File: config.mk
export PLATFORM = ihp-sg13g2
export DESIGN_NAME = encoder_poll_ctrl
export DESIGN_NICKNAME = d
export VERILOG_FILES = /design/src/rtl/encoder_pkg.sv /design/src/rtl/encoder_sck_gen.sv /design/src/rtl/encoder_poll_ctrl.sv
export SDC_FILE = /design/constraint.sdc
export NUM_CORES = 1
export LEC_CHECK = 0
export BUFFER_PORTS_ARGS = -buffer_cell sg13g2_buf_2
export CORE_UTILIZATION = 56
export DETAILED_ROUTE_END_ITERATION = 12
export GPL_TIMING_DRIVEN = 1
export PLACE_DENSITY = 0.8
export SLEW_MARGIN = 15
export SYNTH_ARGS = -nofsm -noshare
export SYNTH_HDL_FRONTEND = slang
export SYNTH_SLANG_ARGS = --single-unit
File: constraint.sdc
create_clock -name clk -period 1.41 [get_ports clk]
set_clock_uncertainty 0.05 [all_clocks]
set_input_delay 0.282 -clock clk [delete_from_list [all_inputs] [get_ports clk]]
set_output_delay 0.282 -clock clk [all_outputs]
set_load 0.05 [all_outputs]
File: src/rtl/encoder_pkg.sv
// Shared definitions for the absolute-encoder read sequencer: FSM state
// encoding and the frame/position field layout the register map relies on.
package encoder_pkg;

    typedef enum logic [2:0] {
        IDLE   = 3'd0,
        SELECT = 3'd1,
        ACK    = 3'd2,
        SHIFT  = 3'd3,
        MONO   = 3'd4
    } state_t;

    localparam int ENC_FRAME_BITS = 24;
    localparam int ENC_POS_MSB    = 21;
    localparam int ENC_POS_LSB    = 3;
    localparam int ENC_POS_W      = ENC_POS_MSB - ENC_POS_LSB + 1;

    // Larger of two counts; sizes a counter shared between two phases.
    function automatic int max_int(input int a, input int b);
        return (a > b) ? a : b;
    endfunction

endpackage

File: src/rtl/encoder_sck_gen.sv
// Encoder clock generator. While enabled it produces sck periods of
// 2*CLK_DIV clocks, low half first; when disabled sck is forced high and the
// phase restarts so the next enable begins with a fresh low half.
// Valid/ready does not apply here: o_sample_strobe and o_period_done are
// single-cycle pulses on the last clock of each sck-high half.
module encoder_sck_gen #(
    parameter int CLK_DIV = 25
) (
    input  logic i_clk,
    input  logic i_rst_n,
    input  logic i_en,
    output logic o_sck,
    output logic o_sample_strobe,
    output logic o_period_done
);

    localparam int CW = $clog2(CLK_DIV);

    logic [CW-1:0] r_half_cnt;
    logic          r_phase;      // 0 = low half, 1 = high half
    logic          w_half_end;

    assign w_half_end = (r_half_cnt == CW'(CLK_DIV - 1));

    // Half-period counter and phase toggle; held at the start of a low half while disabled.
    always_ff @(posedge i_clk or negedge i_rst_n) begin
        if (!i_rst_n) begin
            r_half_cnt <= '0;
            r_phase    <= 1'b0;
        end else if (!i_en) begin
            r_half_cnt <= '0;
            r_phase    <= 1'b0;
        end else if (w_half_end) begin
            r_half_cnt <= '0;
            r_phase    <= ~r_phase;
        end else begin
            r_half_cnt <= r_half_cnt + 1'b1;
        end
    end

    assign o_sck           = i_en ? r_phase : 1'b1;
    assign o_sample_strobe = i_en & r_phase & w_half_end;
    assign o_period_done   = i_en & r_phase & w_half_end;

endmodule

File: src/rtl/encoder_poll_ctrl.sv
// Master-side sequencer for the 24-bit SSI absolute encoder. Frames a read on
// a poll tick or a trigger, waits for the start bit, shifts the frame in, then
// holds cs_n/sck high for the monoflop recovery gap.
// Handshake: frame_valid stays high with frame_data/position stable until a
// cycle with frame_valid & frame_ready; a frame completing in that same cycle
// replaces the data and keeps frame_valid high without flagging overrun.
module encoder_poll_ctrl
    import encoder_pkg::*;
#(
    parameter int CLK_DIV      = 25,
    parameter int FRAME_BITS   = ENC_FRAME_BITS,
    parameter int POS_MSB      = ENC_POS_MSB,
    parameter int POS_LSB      = ENC_POS_LSB,
    parameter int ACK_TIMEOUT  = 32,
    parameter int MONOFLOP_CYC = 2000,
    parameter int POLL_PERIOD  = 100000
) (
    input  logic                       clk,
    input  logic                       rst_n,
    input  logic                       poll_en,
    input  logic                       trigger,
    output logic                       sck,
    output logic                       cs_n,
    input  logic                       miso,
    output logic [FRAME_BITS-1:0]      frame_data,
    output logic [POS_MSB-POS_LSB:0]   position,
    output logic                       frame_valid,
    input  logic                       frame_ready,
    output logic                       overrun,
    output logic                       timeout_err,
    output logic                       busy,
    output state_t                     o_dbg_state
);

    localparam int MCW = $clog2(max_int(MONOFLOP_CYC, CLK_DIV));
    localparam int BCW = $clog2(FRAME_BITS + 1);
    localparam int TCW = $clog2(ACK_TIMEOUT + 1);
    localparam int PCW = $clog2(POLL_PERIOD);

    state_t                r_state;
    state_t                w_state_next;
    logic                  r_miso_s1;
    logic                  r_miso_s2;
    logic [MCW-1:0]        r_tmr;
    logic [TCW-1:0]        r_to_cnt;
    logic [BCW-1:0]        r_bit_cnt;
    logic [FRAME_BITS-2:0] r_sr;
    logic [PCW-1:0]        r_poll_cnt;
    logic [FRAME_BITS-1:0] r_frame_data;
    logic                  r_frame_valid;
    logic                  r_overrun;
    logic                  r_timeout_err;

    logic                  w_sck_en;
    logic                  w_sck;
    logic                  w_sample;
    logic                  w_period_done;
    logic                  w_poll_tick;
    logic                  w_frame_done;
    logic                  w_ack_fail;
    logic [FRAME_BITS-1:0] w_frame_new;

    assign w_sck_en    = (r_state == ACK) || (r_state == SHIFT);
    assign w_poll_tick = poll_en && (r_poll_cnt == PCW'(POLL_PERIOD - 1));
    assign w_frame_new = {r_sr, r_miso_s2};

    encoder_sck_gen #(
        .CLK_DIV (CLK_DIV)
    ) u_sck_gen (
        .i_clk           (clk),
        .i_rst_n         (rst_n),
        .i_en            (w_sck_en),
        .o_sck           (w_sck),
        .o_sample_strobe (w_sample),
        .o_period_done   (w_period_done)
    );

    // Two-flop synchroniser for the asynchronous encoder data line (idles high).
    always_ff @(posedge clk or negedge rst_n) begin
        if (!rst_n) begin
            r_miso_s1 <= 1'b1;
            r_miso_s2 <= 1'b1;
        end else begin
            r_miso_s1 <= miso;
            r_miso_s2 <= r_miso_s1;
        end
    end

    // Poll interval counter: runs only while polling is enabled, wraps each period.
    always_ff @(posedge clk or negedge rst_n) begin
        if (!rst_n) begin
            r_poll_cnt <= '0;
        end else if (!poll_en || w_poll_tick) begin
            r_poll_cnt <= '0;
        end else begin
            r_poll_cnt <= r_poll_cnt + 1'b1;
        end
    end

    // FSM state register.
    always_ff @(posedge clk or negedge rst_n) begin
        if (!rst_n) begin
            r_state <= IDLE;
        end else begin
            r_state <= w_state_next;
        end
    end

    // FSM next-state and frame completion / start-bit timeout decode.
    always_comb begin
        w_state_next = r_state;
        w_frame_done = 1'b0;
        w_ack_fail   = 1'b0;
        case (r_state)
            IDLE: begin
                if (trigger || w_poll_tick) w_state_next = SELECT;
            end
            SELECT: begin
                if (r_tmr == MCW'(CLK_DIV - 1)) w_state_next = ACK;
            end
            ACK: begin
                if (w_sample && !r_miso_s2) begin
                    w_state_next = SHIFT;
                end else if (w_period_done && (r_to_cnt == TCW'(ACK_TIMEOUT - 1))) begin
                    w_state_next = MONO;
                    w_ack_fail   = 1'b1;
                end
            end
            SHIFT: begin
                if (w_sample && (r_bit_cnt == BCW'(FRAME_BITS - 1))) begin
                    w_state_next = MONO;
                    w_frame_done = 1'b1;
                end
            end
            MONO: begin
                if (r_tmr == MCW'(MONOFLOP_CYC - 1)) w_state_next = IDLE;
            end
            default: w_state_next = IDLE;
        endcase
    end

    // Phase timer for the select half-period and the monoflop gap; zero elsewhere.
    always_ff @(posedge clk or negedge rst_n) begin
        if (!rst_n) begin
            r_tmr <= '0;
        end else if (((r_state == SELECT) || (r_state == MONO)) && (w_state_next == r_state)) begin
            r_tmr <= r_tmr + 1'b1;
        end else begin
            r_tmr <= '0;
        end
    end

    // Start-bit wait counter: sck periods spent in ACK.
    always_ff @(posedge clk or negedge rst_n) begin
        if (!rst_n) begin
            r_to_cnt <= '0;
        end else if (r_state != ACK) begin
            r_to_cnt <= '0;
        end else if (w_period_done) begin
            r_to_cnt <= r_to_cnt + 1'b1;
        end
    end

    // Bit counter and shift register, MSB first, one bit per sample strobe.
    always_ff @(posedge clk or negedge rst_n) begin
        if (!rst_n) begin
            r_bit_cnt <= '0;
            r_sr      <= '0;
        end else if (r_state != SHIFT) begin
            r_bit_cnt <= '0;
        end else if (w_sample) begin
            r_bit_cnt <= r_bit_cnt + 1'b1;
            r_sr      <= {r_sr[FRAME_BITS-3:0], r_miso_s2};
        end
    end

    // Output hold registers and sticky status flags.
    always_ff @(posedge clk or negedge rst_n) begin
        if (!rst_n) begin
            r_frame_data  <= '0;
            r_frame_valid <= 1'b0;
            r_overrun     <= 1'b0;
            r_timeout_err <= 1'b0;
        end else begin
            if (w_frame_done) begin
                r_frame_data  <= w_frame_new;
                r_frame_valid <= 1'b1;
                r_overrun     <= r_frame_valid & ~frame_ready;
                r_timeout_err <= 1'b0;
            end else if (r_frame_valid && frame_ready) begin
                r_frame_valid <= 1'b0;
                r_overrun     <= 1'b0;
            end
            if (w_ack_fail) begin
                r_timeout_err <= 1'b1;
            end
        end
    end

    assign sck         = w_sck;
    assign cs_n        = !((r_state == SELECT) || (r_state == ACK) || (r_state == SHIFT));
    assign busy        = (r_state != IDLE);
    assign frame_data  = r_frame_data;
    assign position    = r_frame_data[POS_MSB:POS_LSB];
    assign frame_valid = r_frame_valid;
    assign overrun     = r_overrun;
    assign timeout_err = r_timeout_err;
    assign o_dbg_state = r_state;

endmodule
After elaboration in Yosys (flattened, before gate mapping)
Cells that the tools add are included.
Operators by class
  bitwise operators: 6
  reduce and logical (&&, ||, !) cells: 22
  $add $sub $neg: 5
  equal/unequal tests: 14
  order comparisons: 0
  multiplexer cells: 28
  multipliers: 0
  shift operators: 0
  divide/modulo/power cells: 0
Operator list (number)
  5-bit 2-to-1 mux: 4
  3-bit 2-to-1 mux: 6
  17-bit by 1-bit adder with 17-bit output, second input constant: 1
  17-bit == test, second input constant: 1
  17-bit 2-to-1 mux: 1
  3-bit case mux with 5 select lines: 1
  1-bit 2-to-1 mux: 13
  6-bit 2-to-1 mux: 2
  11-bit by 1-bit adder with 11-bit output, second input constant: 1
  11-bit == test, second input constant: 1
  11-bit by 5-bit == test with 1-bit output, second input constant: 1
  11-bit 2-to-1 mux: 1
  5-bit by 1-bit adder with 5-bit output, second input constant: 2
  5-bit == test, second input constant: 2
  2-bit nonzero test: 4
  6-bit by 1-bit adder with 6-bit output, second input constant: 1
  3-bit by 2-bit == test with 1-bit output, second input constant: 2
  6-bit by 5-bit == test with 1-bit output, second input constant: 1
  1-bit logical AND: 6
  1-bit logical OR: 6
  3-bit by 2-bit inequality test with 1-bit output, second input constant: 2
  1-bit bitwise AND: 3
  3-bit by 1-bit == test with 1-bit output, second input constant: 1
  3-bit == test: 1
  other kinds (7): 11
Storage, ports and cells
  output and inout port bits: 52
  bits in registers: 100
  memories: 0
  bits in latches: 0
  input bits: 6
  ROM bits: 0
  RAM bits: 0
  word-level logic and storage cells: 89

Depth between registers and ports, before layout
Gate-level depths: netlist of the first run.
  depth in word-level cells: 11
  gate-level depth with buffers: 7
  mapped depth without buffers: 5

Modules after synthesis
From an unflattened synthesis of the first run, not the netlist that was laid out.
Second synthesis, totals
  cell total of the unflattened synthesis: 389
  area total of the unflattened synthesis: 8088.5 sq um
By module, submodules not included
  encoder_poll_ctrl: seq. area each 4604.9 sq um, cells each 357, area an instance 7535.1 sq um, times used 1
  encoder_sck_gen: seq. area each 293.9 sq um, cells each 32, area an instance 553.4 sq um, times used 1

Worst setup path after synthesis of the first run
OpenSTA, ideal clock, no wires.
  kind: register to register
  start: reg r_state[0] (netlist: o_dbg_state[0])
  end: reg r_sr[10]
  setup slack: -0.029 ns
  library setup time: 0.122 ns
  path buffers: 2
  cell stages (with the launch flop): 6
  required time: 1.238 ns
  data arrival time: 1.267 ns
  clock period less this slack: 1.439 ns
  path through: dfrbpq_1 -> nand3b_1 -> buf_1 -> nor4_2 -> buf_1 -> mux2_1
Between the ends
  word-level cells in the longest chain between the ends: 5
  elaborated cells on any way between the ends: 8
  those cells by class: eq/ne (3); bitwise (3); reduce/logical (2)
RTL lines
  start, declared: line encoder_poll_ctrl.sv:40  | state_t r_state;
  start signal, assigned: line encoder_poll_ctrl.sv:105  | r_state <= w_state_next;
  3-bit by 2-bit == test with 1-bit output: line encoder_poll_ctrl.sv:63  | assign w_sck_en = (r_state == ACK) || (r_state == SHIFT);
  1-bit logical OR: line encoder_poll_ctrl.sv:63
  1-bit bitwise AND (2 in a row): line encoder_sck_gen.sv:42  | assign o_sample_strobe = i_en & r_phase & w_half_end;
  2-bit AND reduction (no source line) (*)
  end signal, assigned: line encoder_poll_ctrl.sv:173  | r_sr <= {r_sr[FRAME_BITS-3:0], r_miso_s2};
  end, declared: line encoder_poll_ctrl.sv:47  | logic [FRAME_BITS-2:0] r_sr;
Mark *: on every way between the ends. The rest lies on a longest branch, timed or not.
A chain may end at the register's enable or synchronous reset.

Worst setup path in the final report of the first run
  start: reg r_state[0] (netlist: o_dbg_state[0])
  end: out cs_n
Between the ends
  word-level cells in the longest chain between the ends: 4
  elaborated cells on any way between the ends: 6
  those cells by class: eq/ne (3); reduce/logical (3)
RTL lines
  3-bit by 1-bit == test with 1-bit output or 3-bit by 2-bit == test with 1-bit output (tied branches): line encoder_poll_ctrl.sv:201  | assign cs_n = !((r_state == SELECT) || (r_state == ACK) || (r_state == SHIFT));
  1-bit logical OR: line encoder_poll_ctrl.sv:201
  1-bit logical OR (*): line encoder_poll_ctrl.sv:201
  1-bit logical NOT (*): line encoder_poll_ctrl.sv:201
  end, declared: line encoder_poll_ctrl.sv:23  | output logic cs_n,
Marked as above.

==> flow_summary_export.csv, run 1 <==
group,metric,value,unit
sta,fin_ws,0.0868,ns
yosys,ys_types,28,
floorplanning,num_io_pins,58,
yosys,synth_area_leaders,"dfrbpq_1, mux2_1, xor2_1",
sta,min_period,1.32,ns
routing,antenna_left,0,
yosys,synthCells,378,
clock_network,clk_path_buf_depth,2,
layout,drive_gt1_share,18.9,%
routing,first_iter_violations,198,
routing,wl_metal4,105,um
floorplanning,dieWidth,154,um
layout,final_area,9110,um^2
power_and_ir_drop,p_sw_share,16.3,%
critical_path,path_cells,"buf_1, nor2_2, or2_1, buf_2",
floorplanning,dieArea,23900,um^2
grt,grt_pass1_vias,3022,
yosys,syn_area,7990,um^2
floorplanning,start_util,57.3,%
yosys,ys_seq_elements,100,
layout,fin_nets,472,
layout,utilization,65.3,%
clock_network,path_clk_slew,0.04,ns
yosys,ys_warn_count,1,
routing,avgViaCountPerCell,5.90,
sta,drv_fanout,1,
critical_path,crit_type,"flop to output port",
place,port_buffers,57,
yosys,synth_seq_area_share,61.3,%
sta,rsz0062_at_grt,"no",
power_and_ir_drop,p_sw,0.964,mW
sta,maxSlewHeadroom,88.7,%
yosys,synth_flop_cell,"dfrbpq_1",
run,drv_cap,0,
power_and_ir_drop,p_leak,360,nW
power_and_ir_drop,p_clk_share,26.4,%
min_path,worstHoldPathType,"input port to flop",
critical_path,cp_max_fo,6,
sta,setup_viol,0,
critical_path,worst_path_max_delay_cell,"dfrbpq_1",
grt,grt_pass1_wl,18300,um
clock_network,clockRootBuffer,"buf_4",
routing,wl_per_cell,23.5,um
routing,wl_metal2,5720,um
yosys,syn-num-nets,384,
power_and_ir_drop,internal_power,4.95,mW
place,dp_hpwl,8460,um
routing,drc,0,
routing,finalWirelength,11200,um
critical_path,critPathBufInv,2,
run_status,status,"complete, but fails checks",
yosys,synth_top_area_share,61.3,%
floorplanning,rows,31,
routing,dr.pass1.iters,4,
grt,gr-usage-all-layers,6.63,%
clock_network,cts_tree,"built",
floorplanning,nWellTaps,0,
yosys,yosysTopAreaCell,"dfrbpq_1",
clock_network,insertion_delay,0.34,ns
critical_path,cp.arrival,0.99,ns
grt,grt_max_degree,17,
yosys,synth_commonest_cells,"dfrbpq_1, mux2_1, nor2_1",
place,dpl_cell_area,8600,um^2
sta,whs,0.0446,ns
sta,fmax,756,MHz
clock_network,cts_max_level,4,
power_and_ir_drop,ir_worst_vdd,0.0123,V
yosys,avgSynthCellArea,21.1,um^2
layout,syn_to_final_growth,13.9,%
critical_path,start_kind,"flop",
sta,max_slew.worst_pin.slew,0.282,ns
routing,vias,2809,
sta,finalHoldViolCount,0,
power_and_ir_drop,cellPowerDensity,650,nW/um^2
critical_path,end_kind,"output port",
sta,slew_viol_final,0,
power_and_ir_drop,combPwrFrac,5.8,%
power_and_ir_drop,seqPwrFrac,67.7,%
yosys,synth.most_common_cell,"dfrbpq_1",
critical_path,cp_slowest_stage_delay,0.19,ns
clock_network,cts_made_buffers,17,
floorplanning,core-area,13900,um^2
clock_network,cts.sinks,100,
place,place.gp.congestion,0.489,
run_status,violations,"fanout limit",
layout,insertedDiodeCount,0,
routing,dr_wl_metal3,5340,um
grt,grt-ovfl-total,0,
critical_path,crit_required,1.08,ns
sta,post-route-period-util,93.8,%
place,dp_slack,0.0194,ns
critical_path,cp_top_family,"buffers and inverters",
grt,antenna_found_initial,0,
floorplanning,die_h,154,um
power groups by stage:
stage,logic (mW),clock network [mW],registers [mW]
CTS,0.347,1.59,4.00
global placement,0.335,0,4.05
finish,0.345,1.56,4.01
detailed placement,0.343,0,4.05
floorplan,0.189,0,4.06
global route,0.382,1.71,4.01
what timing repair did:
| action | in CTS | in global routing |
|---|---|---|
| hold endpoints to repair | 1 | 0 |
| hold buffers | 1 | 0 |
| setup buffers | 0 | 1 |
| setup endpoints to repair | 0 | 26 |
| resized for setup | 0 | 5 |
routing by layer:
| metal | up-vias | GRT usage (%) | share of wire [%] |
|---|---|---|---|
| Metal1 | 1526 | - | - |
| Metal2 | 1259 | 15.8 | 51 |
| Metal3 | 24 | 11.2 | 48 |
| Metal5 | - | 0 | 0 |
| Metal4 | 0 | 0 | 0.94 |
cell families (layout without fill, tap and decap cells):
logic type	count (synthesis)	count (layout)	share of synthesized area, %
flip-flops	100	100	61.3
AO/OA/AOI/OAI	11	11	1.41
multiplexers	47	47	10.7
AND/OR/NAND/NOR	137	137	15.5
buffers and inverters	42	140	3.68
XOR/XNOR	41	41	7.44
worst reg2reg max path: stages, from the launching register on:
cell,delay (ns)
dfrbpq_1,0.21
nand2b_1,0.20
nor4_2,0.22
buf_1,0.16
buf_2,0.16
mux2_1,0.18
stage by stage:
stage	instances	total power [mW]	setup TNS, ns
finish	476	5.91	0
global placement	445	4.38	0
CTS	475	5.94	0
floorplan	378	4.25	-0.578
detailed placement	445	4.39	0
global route	476	6.10	0
state kept, by name (all words and copies together) (netlist names), 3 cells and up:
signal	count
r_tmr	11
o_dbg_state	3
u_sck_gen.r_half_cnt	5
r_to_cnt	6
r_bit_cnt	5
frame_data	24
r_sr	23
r_poll_cnt	17
final cells by class:
cell class	instances	area, um^2
fillers	634	4840
clock buffers	17	392
clock inverters	12	65.3
repair buffers	100	867
inverters	11	59.9
multi-input cells	236	2820
flip-flops and latches	100	4900
path summary, 6_finish.rpt:
kind	start	endpoint	slack (ns)	cells past startpoint
max in group asynchronous	rst_n	r_sr[6]	0.74	3
max reg2reg	u_sck_gen.r_half_cnt[2]	r_sr[16]	0.11	5
min in group asynchronous	rst_n	r_miso_s1	0.24	2
min	frame_ready	frame_valid	0.04	2
min reg2reg	r_miso_s1	r_miso_s2	0.14	0
max	o_dbg_state[0]	cs_n	0.09	4
placed cells by master (no fill, tap or decap), types with 2 or more instances in the layout:
cell type | Yosys | layout
nand2_1 | 23 | 23
nand2b_1 | 6 | 5
buf_2 | 5 | 65
dfrbpq_1 | 100 | 99
nand4_1 | 5 | 5
a22oi_1 | 2 | 2
nand3b_1 | 4 | 4
nor2_1 | 42 | 41
and4_1 | 8 | 8
buf_4 | 0 | 3
mux2_1 | 47 | 47
nor4_2 | 1 | 2
o21ai_1 | 5 | 5
buf_1 | 26 | 32
buf_8 | 0 | 16
and3_1 | 3 | 3
xor2_1 | 27 | 27
xnor2_1 | 14 | 14
or3_1 | 2 | 2
a21oi_1 | 2 | 2
or2_1 | 2 | 2
and2_1 | 5 | 5
inv_1 | 11 | 23
nor4_1 | 6 | 5
nand3_1 | 21 | 21
nor3_1 | 7 | 7
No activity file was read; power rests on OpenSTA's default activity.
==> inputs of run 2 (changes only) <==
--- a/config.mk
+++ b/config.mk
@@ -6,10 +6,12 @@
 export NUM_CORES = 1
 export LEC_CHECK = 0
 export BUFFER_PORTS_ARGS = -buffer_cell sg13g2_buf_2
+export CORE_ASPECT_RATIO = 0.8
 export CORE_UTILIZATION = 56
 export DETAILED_ROUTE_END_ITERATION = 12
 export GPL_TIMING_DRIVEN = 1
 export PLACE_DENSITY = 0.8
+export REMOVE_ABC_BUFFERS = 1
 export SLEW_MARGIN = 15
 export SYNTH_ARGS = -nofsm -noshare
 export SYNTH_HDL_FRONTEND = slang
==> run 2 against run 1 <==
Cell count grew 1.7%. Clock power is essentially flat. Combinational power grew 11%. Non-clock buffer count grew 8. Global-route usage grew 0.30 points. Critical endpoint is now sck. Utilization grew 2.7 points. Worst hold slack gained 0.022 ns. Die area grew 0.22%. Sequential power is essentially flat. Sequential share of layout area shrank 0.73 points. The flow still finishes with violations (fanout limit). Register-to-register slack lost 0.02 ns.
==> flow_summary_export.csv, run 2 (synthesis results as in run 1) <==
group,metric,value,unit
floorplanning,die_h,142,um
critical_path,end_kind,"output port",
sta,rsz0062_at_grt,"yes",
routing,first_iter_violations,148,
routing,finalWirelength,12000,um
place,place_inst,451,
routing,wl_per_cell,24.7,um
clock_network,clk_path_buf_depth,2,
place,place.gp.congestion,0.453,
sta,finalHoldViolCount,0,
grt,gr-usage-all-layers,6.93,%
sta,drv_fanout,1,
floorplanning,num_io_pins,58,
grt,grt_pass1_vias,2968,
power_and_ir_drop,cellPowerDensity,646,nW/um^2
floorplanning,core-area,13600,um^2
sta,maxSlewHeadroom,86.4,%
critical_path,crit_type,"flop to output port",
clock_network,insertion_delay,0.34,ns
routing,wl_metal2,6810,um
clock_network,clockRootBuffer,"buf_4",
clock_network,cts_max_level,4,
critical_path,start_kind,"flop",
min_path,worstHoldPathCells,2,
layout,fin_nets,480,
sta,post-route-period-util,94.5,%
layout,fillCellCount,600,
floorplanning,start_util,58.9,%
grt,antenna_found_initial,0,
sta,setup_viol,0,
layout,drive_gt1_share,19.4,%
grt,grt_max_degree,17,
critical_path,crit_required,1.08,ns
layout,syn_to_final_growth,15.4,%
routing,antenna_left,0,
routing,drc,0,
layout,layout_commonest_cell,"dfrbpq_1",
place,port_buffers,57,
routing,vias,2883,
floorplanning,dieWidth,169,um
clock_network,cts.sinks,100,
critical_path,cp.arrival,1.00,ns
routing,dr_wl_metal3,4960,um
min_path,worstHoldPathType,"input port to flop",
place,dp_hpwl,9030,um
layout,regArea,4900,um^2
floorplanning,dieArea,23900,um^2
sta,max_slew.worst_pin.slew,0.342,ns
run,drv_cap,0,
layout,insertedDiodeCount,0,
critical_path,cp_max_fo,6,
sta,min_period,1.33,ns
layout,layout_common_cells,"dfrbpq_1, buf_2, mux2_1, nor2_1, buf_1",
sta,slew_viol_final,0,
layout,fin_cells,484,
run_status,status,"complete, but fails checks",
grt,grt_pass1_wl,19000,um
routing,wl_metal4,171,um
floorplanning,rows,27,
routing,dr.pass1.iters,4,
layout,multi_input_area,2830,um^2
layout,largest_reg_flops,24,
run_status,violations,"fanout limit",
floorplanning,nWellTaps,0,
sta,fmax,751,MHz
power_and_ir_drop,power,5.96,mW
power_and_ir_drop,p_leak,332,nW
clock_network,cts_tree,"built",
routing,avgViaCountPerCell,5.96,
clock_network,cts_made_buffers,17,
critical_path,reg2regPathDepth,5,
clock_network,path_clk_slew,0.04,ns
power_and_ir_drop,ir_worst_vdd,0.0190,V
grt,grt-ovfl-total,0,
## run 2: layout make-up
class	instances	area share, %
sequential	100	53.1
multi-input combinational	236	30.6
timing repair buffer	108	10.7
clock buffer	17	4.25
clock inverter	12	0.708
inverter	11	0.649
## run 2: worst paths after layout
path / start / slack (ns) / endpoint
worst max-delay path: o_dbg_state[2] / 0.08 / sck
worst min-delay path: frame_ready / 0.07 / frame_valid
worst max register to register: u_sck_gen.r_half_cnt[4] / 0.09 / r_sr[1]
worst min register to register: r_miso_s1 / 0.15 / r_miso_s2
max in group asynchronous: rst_n / 0.74 / frame_data[22]
min in group asynchronous: rst_n / 0.23 / r_bit_cnt[0]
## run 2: through the flow
| stage | area [um^2] | TNS [ns] | util, % | setup slack [ns] | hold WS, ns |
|---|---|---|---|---|---|
| after floorplan | 7760 | -54.21 | - | -1.55 | 0.134 |
| after global placement | 8700 | 0 | 64.1 | 0.0966 | 0.137 |
| after detailed placement | 8700 | 0 | 64.1 | 0.0649 | 0.136 |
| after CTS | 9170 | 0 | 67.6 | 0.0142 | 0.0544 |
| after global routing | 9230 | -0.0161 | 68.0 | -0.0161 | 0.0502 |
| final | 9230 | 0 | 68.0 | 0.0779 | 0.0667 |
## run 2: layer usage
| layer | share of wire, % | GRT usage (%) |
|---|---|---|
| Metal3 | 41 | 10.4 |
| Metal5 | 0.28 | 0 |
| Metal2 | 57 | 18.3 |
| Metal4 | 1.4 | 0 |
## run 2: critical path, cell delays in order (launching register included)
cell and delay (ns):
dfrbpq_1 0.18, buf_2 0.10, inv_1 0.06, nand2_1 0.09, or2_1 0.13, buf_4 0.11
## run 2: power breakdown
part           switching, mW  internal (mW)
sequential            0.0582           3.95
combinational          0.238          0.146
clock                  0.687          0.882
total                  0.983           4.97
## run 2: timing repair
item,4_1_cts,5_1_grt
setup buffers,0,3
hold endpoints to repair,1,0
resized for setup,0,8
endpoints found under the setup margin,0,34
hold buffers,1,0
